--- config.mk ---
export PLATFORM = asap7
export DESIGN_NAME = config_loader
export DESIGN_NICKNAME = d
export VERILOG_FILES = /design/src/rtl/config_loader.sv
export SDC_FILE = /design/constraint.sdc
export NUM_CORES = 1
export LEC_CHECK = 0
export BUFFER_PORTS_ARGS = -buffer_cell BUFx2_ASAP7_75t_R
export CAP_MARGIN = 20
export CORE_MARGIN = 1
export CORE_UTILIZATION = 51
export CORNER = BC
export DETAILED_ROUTE_END_ITERATION = 8
export PLACE_DENSITY = 0.76
export SLEW_MARGIN = 20
export SYNTH_ARGS = -nofsm -noshare
export SYNTH_HDL_FRONTEND = slang
export SYNTH_SLANG_ARGS = --single-unit
--- constraint.sdc ---
# times in ps, capacitances in fF
create_clock -name clk -period 360 [get_ports clk]
set_input_delay 54 -clock clk [delete_from_list [all_inputs] [get_ports clk]]
set_output_delay 54 -clock clk [all_outputs]
set_load 5 [all_outputs]
--- src/rtl/config_loader.sv ---
// config_loader: turns an (address, data) word stream into one-hot tile config writes.
// Latency: cfg_en/cfg_data are valid the cycle after the data word transfers.
// Backpressure: in_ready drops for the single write cycle only; at most one write per 3 cycles.
//
// Ports:
//   clk, rst           clock and async active-high reset
//   in_valid/in_ready  word stream handshake (in_ready is a function of state only)
//   in_data            stream word: address first, then data, alternating
//   clear_err          synchronous clear of the sticky err_addr flag
//   cfg_en             registered one-hot write strobe, one bit per tile
//   cfg_data           registered config word shared by all tiles
//   write_cnt          saturating count of completed in-range writes
//   err_addr           sticky out-of-range address flag
//   busy               high whenever a pair is in progress or being written
module config_loader #(
  parameter int NUM_TILES = 16,
  parameter int DATA_W    = 32,
  parameter int CNT_W     = 16
) (
  input  logic                 clk,
  input  logic                 rst,
  input  logic                 in_valid,
  input  logic [DATA_W-1:0]    in_data,
  output logic                 in_ready,
  input  logic                 clear_err,
  output logic [NUM_TILES-1:0] cfg_en,
  output logic [DATA_W-1:0]    cfg_data,
  output logic [CNT_W-1:0]     write_cnt,
  output logic                 err_addr,
  output logic                 busy
);

  typedef enum logic [1:0] {
    S_ADDR  = 2'd0,
    S_DATA  = 2'd1,
    S_WRITE = 2'd2
  } state_t;

  // Range check is done on the full address width so that huge addresses
  // cannot alias onto a valid tile through truncation.
  localparam logic [DATA_W-1:0] LP_NUM_TILES = DATA_W'(NUM_TILES);
  localparam logic [CNT_W-1:0]  LP_CNT_MAX   = '1;

  state_t                 r_state;
  state_t                 w_next_state;
  logic [DATA_W-1:0]      r_addr;
  logic [NUM_TILES-1:0]   r_cfg_en;
  logic [DATA_W-1:0]      r_cfg_data;
  logic [CNT_W-1:0]       r_write_cnt;
  logic                   r_err_addr;

  logic                   w_in_ready;
  logic                   w_busy;
  logic                   w_xfer;
  logic                   w_addr_xfer;
  logic                   w_data_xfer;
  logic                   w_in_range;
  logic [NUM_TILES-1:0]   w_onehot;

  // ---------------------------------------------------------------------
  // FSM: state register
  // ---------------------------------------------------------------------
  always_ff @(posedge clk or posedge rst) begin
    if (rst) begin
      r_state <= S_ADDR;
    end else begin
      r_state <= w_next_state;
    end
  end

  // ---------------------------------------------------------------------
  // FSM: next-state logic
  // ---------------------------------------------------------------------
  always_comb begin
    w_next_state = r_state;
    case (r_state)
      S_ADDR:  if (in_valid) w_next_state = S_DATA;
      S_DATA:  if (in_valid) w_next_state = S_WRITE;
      S_WRITE: w_next_state = S_ADDR;
      default: w_next_state = S_ADDR;
    endcase
  end

  // ---------------------------------------------------------------------
  // FSM: outputs (state-decoded only, so in_ready never sees in_valid)
  // ---------------------------------------------------------------------
  always_comb begin
    w_in_ready = 1'b1;
    w_busy     = 1'b0;
    case (r_state)
      S_ADDR: begin
        w_in_ready = 1'b1;
        w_busy     = 1'b0;
      end
      S_DATA: begin
        w_in_ready = 1'b1;
        w_busy     = 1'b1;
      end
      S_WRITE: begin
        w_in_ready = 1'b0;
        w_busy     = 1'b1;
      end
      default: begin
        w_in_ready = 1'b1;
        w_busy     = 1'b0;
      end
    endcase
  end

  assign w_xfer      = in_valid && w_in_ready;
  assign w_addr_xfer = w_xfer && (r_state == S_ADDR);
  assign w_data_xfer = w_xfer && (r_state == S_DATA);

  // ---------------------------------------------------------------------
  // Address decode. r_addr is stable from the address transfer through
  // the end of S_WRITE, so both the strobe and the end-of-write bookkeeping
  // can use it directly.
  // ---------------------------------------------------------------------
  assign w_in_range = (r_addr < LP_NUM_TILES);

  always_comb begin
    w_onehot = '0;
    for (int i = 0; i < NUM_TILES; i++) begin
      w_onehot[i] = (r_addr == DATA_W'(i));
    end
  end

  // ---------------------------------------------------------------------
  // Datapath registers
  // ---------------------------------------------------------------------
  always_ff @(posedge clk or posedge rst) begin
    if (rst) begin
      r_addr <= '0;
    end else if (w_addr_xfer) begin
      r_addr <= in_data;
    end
  end

  always_ff @(posedge clk or posedge rst) begin
    if (rst) begin
      r_cfg_data <= '0;
    end else if (w_data_xfer) begin
      r_cfg_data <= in_data;
    end
  end

  // Strobe is loaded on the data edge so it is high exactly for the
  // S_WRITE cycle; every other edge clears it.
  always_ff @(posedge clk or posedge rst) begin
    if (rst) begin
      r_cfg_en <= '0;
    end else if (w_data_xfer && w_in_range) begin
      r_cfg_en <= w_onehot;
    end else begin
      r_cfg_en <= '0;
    end
  end

  always_ff @(posedge clk or posedge rst) begin
    if (rst) begin
      r_write_cnt <= '0;
    end else if ((r_state == S_WRITE) && w_in_range && (r_write_cnt != LP_CNT_MAX)) begin
      r_write_cnt <= r_write_cnt + 1'b1;
    end
  end

  // Set has priority over clear when both land on the same edge.
  always_ff @(posedge clk or posedge rst) begin
    if (rst) begin
      r_err_addr <= 1'b0;
    end else if ((r_state == S_WRITE) && !w_in_range) begin
      r_err_addr <= 1'b1;
    end else if (clear_err) begin
      r_err_addr <= 1'b0;
    end
  end

  assign in_ready  = w_in_ready;
  assign busy      = w_busy;
  assign cfg_en    = r_cfg_en;
  assign cfg_data  = r_cfg_data;
  assign write_cnt = r_write_cnt;
  assign err_addr  = r_err_addr;

endmodule

; ---- Yosys cells after proc, flatten, opt, wreduce, memory -nomap -nowiden
; Cells that the tools add are included.
[classes]
add_sub_neg = 1
n_lt_le_gt_ge = 1
n_eq_ne = 20
muxes = 8
reduce_logical = 13
[op_table]
columns = op, n
row1 = "equality test 32 x 4 -> 1 bit, second input constant", 8
row2 = "equality test 32 x 3 -> 1 bit, second input constant", 4
row3 = "equality test 32 x 2 -> 1 bit, second input constant", 2
row4 = "equality test 32 x 1 -> 1 bit, second input constant", 1
row5 = zero test 32 bit, 1
row6 = "< comparator 32 x 5 -> 1 bit, second input constant", 1
row7 = "adder 16 x 1 -> 16 bit, second input constant", 1
row8 = 2-to-1 mux 16 bit, 1
row9 = "!= test 16 bit, second input constant", 1
row10 = logical AND 1 bit, 7
row11 = 2-to-1 mux 1 bit, 4
row12 = 2-to-1 mux 2 bit, 2
row13 = "!= test 2 bit, second input constant", 2
row14 = one-hot mux 2 bit (2 select lines), 1
row15 = "equality test 2 x 1 -> 1 bit, second input constant", 1
row16 = "equality test 2 bit, second input constant", 1
row17 = zero test 2 bit, 1
row18 = AND reduction 2 bit, 1
row19 = nonzero test 2 bit, 1
row20 = OR reduction 2 bit, 1
row21 = zero test 1 bit, 1
[totals]
register_bits = 99
input_bits = 36
out_inout_bits = 67
elab_cells = 49

; ---- Depth between registers and ports, before layout
; Gate-level depths: netlist of run 1.
[logic_depth]
depth_word = 6
ltp_mapped = 7
ltp_nobuf = 6

; ---- Worst setup path before layout of run 1
; OpenSTA, ideal clock, no wires.
[synth_path]
kind = register -> register
startpoint = register r_write_cnt[1], in the netlist write_cnt[1]
endpoint = register r_write_cnt[12], in the netlist write_cnt[12]
setup_ps = 15.6
t_arrival_ps = 227.5
required_time_ps = 344.4
path_slack_ps = 116.9
stages_incl_launch_ff = 8
path_buffers = 1
period_less_slack_ps = 243.1
path_cell_list = DFFASRHQNx1 OR4x1 OR4x1 OR5x1 NAND2x2 BUFx6f OR4x2 XNOR2x1
[synth_via]
elab_chain_cells = 2
word_cells_on_any_way = 3
classes_between = 1 x add/sub / 1 x eq/ne / 1 x reduce/logical
[synth_rtl]
columns = item, line
row1 = "start, declared", 49  ; logic [CNT_W-1:0] r_write_cnt;
row2 = "start signal, assigned", 163  ; r_write_cnt <= r_write_cnt + 1'b1;
row3 = "parallel branches: the longest is 2 deep, another holds adder 16 x 1 -> 16 bit", --
; Parallel ways; which one is timed is not known.
; A chain may end at the register's enable or synchronous reset.

; ---- Worst setup path in the final report of run 1
[layout_path]
startpoint = register r_write_cnt[0], in the netlist write_cnt[0]
endpoint = register r_write_cnt[2], in the netlist write_cnt[2]
; Same word-level chain as after synthesis.

==> flow_summary.yaml, run 1 <==
final_layout:
  layout-drive-gt1-share_pct: 40.7
  diodes: 0
  utilization_pct: 63.5
  nets: 633
  fin_cells: 684
  area_growth_pct: 23.3
  design_area_um2: 78.2
synthesis:
  ys.flop_type: "DFFASRHQNx1"
  async_flop_share_pct: 100
  synth-seq-area-share_pct: 59.2
  yosysWarnings: 1
  netlist_area_um2: 63.4
  ys_seq_elements: 99
  avgSynthCellArea_um2: 0.158
  netlist-cell-type-count: 24
  synth_cells: 402
sta:
  hold_viol_final: 0
  min_period_over_period_pct: 73.3
  drv_slew: 0
  skew_ps: 3.34
  tns_ps: 0
  rsz0062_at_grt: "false"
  fmax_mhz: 3790
  slew_headroom_pct: 54.9
  setup_viol: 0
  period_minus_slack_ps: 264
  tightest_slew_ps: 144
clocking:
  root_buffer: "BUFx4"
  cts.sinks: 99
  post-cts-setup-buffers: 0
  ctsResizeCount: 0
  clkLatencyLatePin_ps: 49
  htreeDepth: 3
  cts_tree: "built"
  cts_buffer_depth: 2
  cts-buffers-inserted: 9
  path_clk_slew_ps: 20
  ctsHoldBuffers: 0
critical_path:
  ff2ff_path_depth: 6
  critical-path-top-delay-family: "simple AND/OR/NAND/NOR gates"
  worstPathArrival_ps: 299
  endpoint_kind: "flop"
  cp_num_cells: 6
  cp_cell_sequence: "OR4x1 > OR4x1 > OR5x1 > NAND2x2 > OR3x1 > XNOR2x2"
  crit_buf_inv: 0
  crit_top_cell: "OR4x1"
  slowest_delay_ps: 56
  critPathRequiredTime_ps: 395
  cp-startpoint: "write_cnt[0]"
  crit_slowest_cell: "DFFASRHQNx1"
  crit_path_end: "write_cnt[2]"
  path_max_fanout: 16
  r2r-end: "write_cnt[2]"
  worstSetupPathType: "flop to flop"
  worstSetupStartpointType: "flop"
  rr_startpoint: "write_cnt[0]"
  rrSetupSlack_ps: 96
global_routing:
  grt_max_degree: 60
  grt.overflow.total: 0
  grt_pass1_vias: 3875
  grtUsageTotal_pct: 8.01
  grt_pass1_wl_mm: 1.80
pwr:
  power_density_nw_per_um2: 19600
  p_comb_share_pct: 42.4
  intPower_uw: 960
  p_sw_share_pct: 37.5
  p_seq_share_pct: 42.7
  p_sw_uw: 575
  cellLeakagePower_nw: 36.6
  finalPower_mw: 1.53
  clkPwrFrac_pct: 14.9
  vdd_drop_max_uv: 9910
place:
  place_inst: 668
  numPortBuffers: 102
  placed_area_um2: 76.6
  dp_hpwl_um: 807
  place.gp.congestion: 0.527
drt:
  wl_m2_um: 438
  drt_iter0_markers: 94
  wl_mm: 1.10
  vias: 4071
  drc: 0
  via_per_inst: 5.95
  firstDrtPassIters: 3
  wl_m4_um: 93
  ant_nets: 0
  dr_wl_m3_um: 505
  wire_per_inst_um: 1.61
flow_run:
  drv_cap: 0
floorplan:
  die_width_um: 13.2
  num_rows: 41
  die_area_um2: 173
  start_util_pct: 51.5
  core_um2: 123
  io_pins: 103
  die_h_um: 13.2
min_path:
  hp-class: "input pin to flop"
outcome:
  status: "finished, final reports clean"
## through the flow
stage | hold slack [ps] | setup slack (ps)
6_report | 7.64 | 96.2
5_1_grt | 4.21 | 90.7
4_1_cts | 6.24 | 98.5
3_5_place_dp | 38.4 | 102
3_3_place_gp | 38.2 | 106
2_1_floorplan | 37.0 | 117
## worst min-delay path by stage
stage                    from        to  slack (ps)  cells past startpoint
detailed placement   err_addr  err_addr          38                      1
global placement     err_addr  err_addr          38                      1
finish              clear_err  err_addr           8                      2
global route        clear_err  err_addr           4                      2
CTS                 clear_err  err_addr           6                      2
floorplan            err_addr  err_addr          37                      1
## state kept, by name (all words and copies together), names as in the netlist
signal	cells
r_state	2
err_addr	1
r_addr	32
write_cnt	16
cfg_data	32
cfg_en	16
## cell type report
| type | instances | area, um2 |
|---|---|---|
| fill | 643 | 45.0 |
| clock buffer | 13 | 1.37 |
| sequential | 99 | 37.5 |
| clock inverter | 3 | 0.262 |
| tap | 82 | 2.39 |
| tie | 99 | 4.33 |
| multi-input combinational | 210 | 21.2 |
| timing repair buffer | 106 | 7.96 |
| inverter | 72 | 3.16 |
## kinds of logic (layout without fill, tap and decap cells)
kind of cell,after synthesis,count (layout),share of synthesized area [%]
AND/OR/NAND/NOR,126,126,18.5
XOR/XNOR,12,12,3.10
AO/OA/AOI/OAI,72,72,11.7
buffers and inverters,92,194,7.38
other,1,99,0.0690
flip-flops,99,99,59.2
## power groups by stage
stage | clock network [mW] | logic [mW] | registers (mW)
after floorplan | 0 | 0.542 | 0.650
after global placement | 0 | 0.644 | 0.666
after detailed placement | 0 | 0.650 | 0.667
after CTS | 0.233 | 0.653 | 0.656
after global routing | 0.245 | 0.678 | 0.663
final | 0.229 | 0.650 | 0.655
## layout by cell type, fill, tap and decap left out
cell         count
INVx4            1
OR2x2           36
BUFx6f           3
BUFx2          105
BUFx3            1
AND2x2           7
INVx5            1
XOR2x2           1
BUFx4            9
OR3x2            1
OAI22x1          1
INVx2            1
XNOR2x1          3
OR3x1            8
AO21x1           1
INVx1           71
AND4x1          16
OR4x2            3
NAND2x2          1
XNOR2x2          8
OR4x1            4
BUFx12           1
AND5x1           9
NAND2x1         33
DFFASRHQNx1     99
INVx3            1
NOR2x1           5
OAI21x1          5
OR5x1            1
AND3x1           2
TIEHIx1         99
OA21x2          65
## per-layer routing
layer / part of all wire [%] / track usage (%)
M2: 40 / 18.4
M3: 46 / 14.8
M4: 8.5 / 2.79
M5: 5.6 / 3.89
M6: 0 / 0
M7: 0 / 0
## cell usage after synthesis, drive strengths merged, types with 2 or more instances
cell	n	area, um2
OA21	65	6.63
AND4	16	1.63
XNOR2	11	1.81
OR4	7	0.758
AND2	7	0.612
BUF	20	1.53
DFFASRHQN	99	37.5
NAND2	34	3.03
NOR2	5	0.437
AND5	9	1.05
OR3	9	0.787
AND3	2	0.175
OAI21	5	0.583
INV	72	3.15
OR2	36	3.15
(Power assumes the default switching activity.)
==> inputs of run 2 (changes only) <==
--- a/config.mk
+++ b/config.mk
@@ -8,10 +8,10 @@
 export BUFFER_PORTS_ARGS = -buffer_cell BUFx2_ASAP7_75t_R
 export CAP_MARGIN = 20
 export CORE_MARGIN = 1
-export CORE_UTILIZATION = 51
+export CORE_UTILIZATION = 50
 export CORNER = BC
 export DETAILED_ROUTE_END_ITERATION = 8
-export PLACE_DENSITY = 0.76
+export PLACE_DENSITY = 0.78
 export SLEW_MARGIN = 20
 export SYNTH_ARGS = -nofsm -noshare
 export SYNTH_HDL_FRONTEND = slang
==> constraint.sdc (replaced) <==
# times in ps, capacitances in fF
create_clock -name clk -period 220 [get_ports clk]
set_input_delay 33 -clock clk [delete_from_list [all_inputs] [get_ports clk]]
set_output_delay 33 -clock clk [all_outputs]
set_load 5 [all_outputs]
==> run 2 against run 1 <==
- the run now ends with negative setup slack unresolved
- register-to-register slack got worse by 97 ps
- total power rose by 72%
- largest power group is now combinational logic
- first-iteration DRC count rose by 38%
- sequential share of layout area fell by 3.3 points
- maximum frequency rose by 20%
- non-clock buffer count rose by 66
==> flow_summary.yaml, run 2 (synthesis gave the netlist of run 1 again) <==
final_layout:
  regArea_um2: 37.5
  layout_commonest_cell: "BUFx2"
  diodes: 0
  layout-drive-gt1-share_pct: 46.8
  multi_input_area_um2: 21.3
  fillers: 628
  final_cell_mix: "BUFx2, DFFASRHQNx1, TIEHIx1, INVx1, OA21x2"
  fin_cells: 751
  area_growth_pct: 32.4
  nets: 700
floorplan:
  die_width_um: 13.3
  die_area_um2: 176
  start_util_pct: 51.0
  die_h_um: 13.3
  io_pins: 103
  num_rows: 41
  core_um2: 124
sta:
  slew_headroom_pct: 73.6
  tightest_slew_ps: 84.4
  tns_ps: -0.968
  rsz0062_at_grt: "true"
  min_period_over_period_pct: 100
  drv_slew: 0
  setup_viol: 3
  fin_ws_ps: -0.469
  hold_viol_final: 0
  fmax_mhz: 4540
  skew_ps: 3.61
  period_minus_slack_ps: 220
  hold_ws_ps: 9.54
pwr:
  vdd_drop_max_uv: 14900
  power_density_nw_per_um2: 31500
  finalPower_mw: 2.65
  cellLeakagePower_nw: 42.1
critical_path:
  r2r-end: "write_cnt[2]"
  rr_startpoint: "write_cnt[3]"
  endpoint_kind: "flop"
  worstSetupPathType: "flop to flop"
  path_max_fanout: 7
  worstSetupStartpointType: "flop"
  critPathRequiredTime_ps: 256
  worstPathArrival_ps: 257
  ff2ff_path_depth: 6
  rrSetupSlack_ps: -0.5
drt:
  wire_per_inst_um: 1.57
  wl_mm: 1.18
  wl_m2_um: 440
  vias: 4501
  ant_nets: 0
  firstDrtPassIters: 4
  drc: 0
  via_per_inst: 5.99
  wl_m4_um: 116
  dr_wl_m3_um: 577
  drt_iter0_markers: 130
flow_run:
  drv_cap: 0
place:
  place.gp.congestion: 0.523
  dp_hpwl_um: 857
  place_inst: 693
  numPortBuffers: 102
clocking:
  htreeDepth: 3
  root_buffer: "BUFx4"
  cts_buffer_depth: 2
  clkLatencyLatePin_ps: 48
  path_clk_slew_ps: 21
  cts_tree: "built"
  cts.sinks: 99
  cts-buffers-inserted: 9
global_routing:
  grt_pass1_vias: 4302
  grt_max_degree: 52
  grt_pass1_wl_mm: 1.95
  grt.overflow.total: 0
  grtUsageTotal_pct: 8.41
min_path:
  hold_end: "r_addr[17]"
  whs_path_depth: 3
  hp-class: "input pin to flop"
  min-delay-start: "in_data[17]"
outcome:
  failed_checks: "negative setup slack"
  status: "complete, but fails checks"
==> run 2: layout make-up <==
cell class,count,share of cell area [%]
clock buffers,16,2.33
inverters,72,3.77
multi-input cells,211,25.4
flip-flops and latches,99,44.7
well taps,82,2.85
tie cells,99,5.16
repair buffers,172,15.8
==> run 2: power by group <==
group	total [mW]	switching (mW)	internal, mW
combinational	1.16	0.611	0.551
clock	0.425	0.208	0.217
sequential	1.06	0.132	0.928
total	2.65	0.951	1.70
==> run 2: per-stage QoR <==
step / setup WS, ps / cell area (um2) / util [%]
floorplan: -23.0 / 67.7 / -
global placement: -13.3 / 78.8 / 63.4
detailed placement: -16.5 / 78.8 / 63.4
CTS: -2.36 / 83.9 / 67.5
global route: -4.80 / 84.0 / 67.6
finish: -0.469 / 84.0 / 67.6
==> run 2: worst max-delay path, cell delays in order, from the launching register on <==
cell and delay (ps):
DFFASRHQNx1 44, OR4x1 31, OR4x1 28, OR5x1 45
NAND2x2 20, OR3x1 19, XNOR2x2 22
==> run 2: worst max-delay path by stage <==
stage | from | end | slack [ps] | cells after the start
global placement | write_cnt[3] | write_cnt[5] | -13 | 6
finish | write_cnt[3] | write_cnt[2] | -0.5 | 6
global route | write_cnt[2] | write_cnt[11] | -5 | 6
floorplan | write_cnt[1] | write_cnt[12] | -23 | 7
detailed placement | write_cnt[2] | write_cnt[2] | -16 | 6
CTS | write_cnt[2] | write_cnt[5] | -2 | 6
==> run 2: what timing repair did <==
action                     in CTS  in global routing
hold buffers                   35                  0
pin swaps                       6                  5
cloned                          1                  0
setup buffers                   5                  1
setup endpoints to repair      15                 13
resized for setup               2                  0
hold endpoints to repair       42                  0
==> run 2: layer usage <==
metal  global-route usage, %  part of all wire [%]
M7                         0                     0
M6                         0                     0
M5                      3.19                   3.9
M4                      3.08                   9.8
M3                      16.4                    49
M2                      19.0                    37
==> inputs of run 3 (changes only) <==
--- a/config.mk
+++ b/config.mk
@@ -8,10 +8,11 @@
 export BUFFER_PORTS_ARGS = -buffer_cell BUFx2_ASAP7_75t_R
 export CAP_MARGIN = 20
 export CORE_MARGIN = 1
-export CORE_UTILIZATION = 50
+export CORE_UTILIZATION = 51
 export CORNER = BC
+export CTS_BUF_LIST = BUFx4_ASAP7_75t_R
 export DETAILED_ROUTE_END_ITERATION = 8
-export PLACE_DENSITY = 0.78
+export PLACE_DENSITY = 0.79
 export SLEW_MARGIN = 20
 export SYNTH_ARGS = -nofsm -noshare
 export SYNTH_HDL_FRONTEND = slang
==> run 3 against run 2 <==
- highest routed layer unchanged
- sequential share of layout area up 0.42 points
- critical endpoint is now write_cnt[11]
- cell count fell by 0.27%
- largest power group unchanged
- total power shrank 3.8%
- via count decreased by 0.56%
- largest cell class unchanged
- the flow still finishes with violations (negative setup slack)
- routed wire length increased by 1.9%
==> flow_summary.yaml, run 3 (synthesis gave the netlist of run 1 again) <==
outcome:
  status: "complete, but fails checks"
  failed_checks: "negative setup slack"
global_routing:
  grt.overflow.total: 0
  grt_pass1_wl_mm: 2.00
  grtUsageTotal_pct: 8.73
  grt_max_degree: 33
  grt_pass1_vias: 4346
place:
  numPortBuffers: 102
  placed_area_um2: 78.8
  dp_hpwl_um: 871
  place.gp.congestion: 0.530
  place_ws_ps: -3.67
critical_path:
  cp-startpoint: "write_cnt[3]"
  rr_startpoint: "write_cnt[3]"
  rrSetupSlack_ps: -3
  path_max_fanout: 7
  slowest_delay_ps: 45
  crit_slowest_cell: "DFFASRHQNx1"
  cp_cell_sequence: "OR4x1 > OR4x1 > OR5x1 > NAND2x2 > OR3x1 > XNOR2x2"
  r2r-end: "write_cnt[11]"
  critPathRequiredTime_ps: 255
  crit_top_cell: "OR4x1"
  worstSetupStartpointType: "flop"
  crit_path_end: "write_cnt[11]"
  worstSetupPathType: "flop to flop"
  ff2ff_path_depth: 6
  worstPathArrival_ps: 257
  endpoint_kind: "flop"
pwr:
  cellLeakagePower_nw: 41.4
  finalPower_mw: 2.55
  power_density_nw_per_um2: 30600
  vdd_drop_max_uv: 14400
drt:
  via_per_inst: 5.98
  vias: 4476
  drt_iter0_markers: 109
  wl_m2_um: 420
  drc: 0
  ant_nets: 0
  wl_m4_um: 123
  wl_mm: 1.20
  wire_per_inst_um: 1.60
  firstDrtPassIters: 3
  dr_wl_m3_um: 610
floorplan:
  io_pins: 103
  num_rows: 41
  die_area_um2: 173
  start_util_pct: 51.5
  core_um2: 123
  die_h_um: 13.2
  die_width_um: 13.2
min_path:
  hp-class: "input pin to flop"
final_layout:
  diodes: 0
  layout_commonest_cell: "BUFx2"
  nets: 700
  layout-drive-gt1-share_pct: 46.6
  final_cell_mix: "BUFx2, DFFASRHQNx1, TIEHIx1, INVx1, OA21x2"
  area_growth_pct: 31.2
  fillers: 586
  design_area_um2: 83.2
sta:
  hold_ws_ps: 10.1
  min_period_over_period_pct: 101
  setup_viol: 4
  fmax_mhz: 4490
  slew_headroom_pct: 74.4
  tns_ps: -7.59
  skew_ps: 3.14
  fin_ws_ps: -2.53
  period_minus_slack_ps: 223
  tightest_slew_ps: 82.0
  hold_viol_final: 0
  rsz0062_at_grt: "true"
  drv_slew: 0
clocking:
  cts_buffer_depth: 2
  cts-buffers-inserted: 9
  cts.sinks: 99
  root_buffer: "BUFx4"
  cts_tree: "built"
  htreeDepth: 3
  path_clk_slew_ps: 20
  clkLatencyLatePin_ps: 48
flow_run:
  drv_cap: 0
==> run 3: changes by cell type in the layout (fill, tap and decap cells not counted), sizes merged <==
cell and delta:
BUF -6, INV +4
==> run 3: worst max-delay path: cells and delay by family (launching register included) <==
family	cells	cell delay [ps]
AND/OR/NAND/NOR	5	142
flip-flops	1	45
XOR/XNOR	1	22
==> run 3: metal layers <==
layer	global-route usage, %	vias up	part of all wire, %
M2	18.6	2444	35
M1	-	1695	-
M6	0	0	0
M7	0	-	0
M5	3.32	0	3.9
M4	3.00	58	10
M3	18.0	279	51
==> run 3: worst min path at each step <==
stage | from | endpoint | slack [ps] | cells after the start
after floorplan | clear_err | err_addr | 27 | 1
after global placement | err_addr | err_addr | 38 | 1
after detailed placement | err_addr | err_addr | 39 | 1
after CTS | in_data[9] | r_addr[9] | 9 | 3
after global routing | in_data[17] | r_addr[17] | 7 | 3
final | in_data[17] | r_addr[17] | 10 | 3
==> run 3: metrics by stage <==
step	cells	utilization (%)
6_report	749	67.6
5_1_grt	749	67.6
4_1_cts	748	67.5
3_5_place_dp	694	64.0
3_3_place_gp	694	64.0
2_1_floorplan	500	-
==> run 3: timing repair <==
item / in CTS / in global routing
gates cloned: 1 / 0
setup endpoints to repair: 12 / 14
pin swaps: 8 / 6
setup buffers: 4 / 1
hold buffers: 35 / 0
endpoints found under the hold margin: 35 / 0
gates resized for setup: 2 / 0
==> run 3: layout make-up <==
| type | instances | area, um2 | share of cell area (%) |
|---|---|---|---|
| timing repair buffer | 172 | 13.2 | 15.8 |
| clock inverter | 4 | 0.262 | 0.315 |
| clock buffer | 10 | 1.02 | 1.23 |
| inverter | 72 | 3.16 | 3.80 |
| sequential | 99 | 37.5 | 45.1 |
| multi-input combinational | 211 | 21.3 | 25.7 |
| tie | 99 | 4.33 | 5.20 |
| tap | 82 | 2.39 | 2.87 |
==> run 3: power by group <==
part / switching, mW / total [mW] / internal (mW)
logic: 0.612 / 1.15 / 0.543
registers: 0.135 / 1.06 / 0.928
clock network: 0.211 / 0.328 / 0.117
total: 0.959 / 2.55 / 1.59
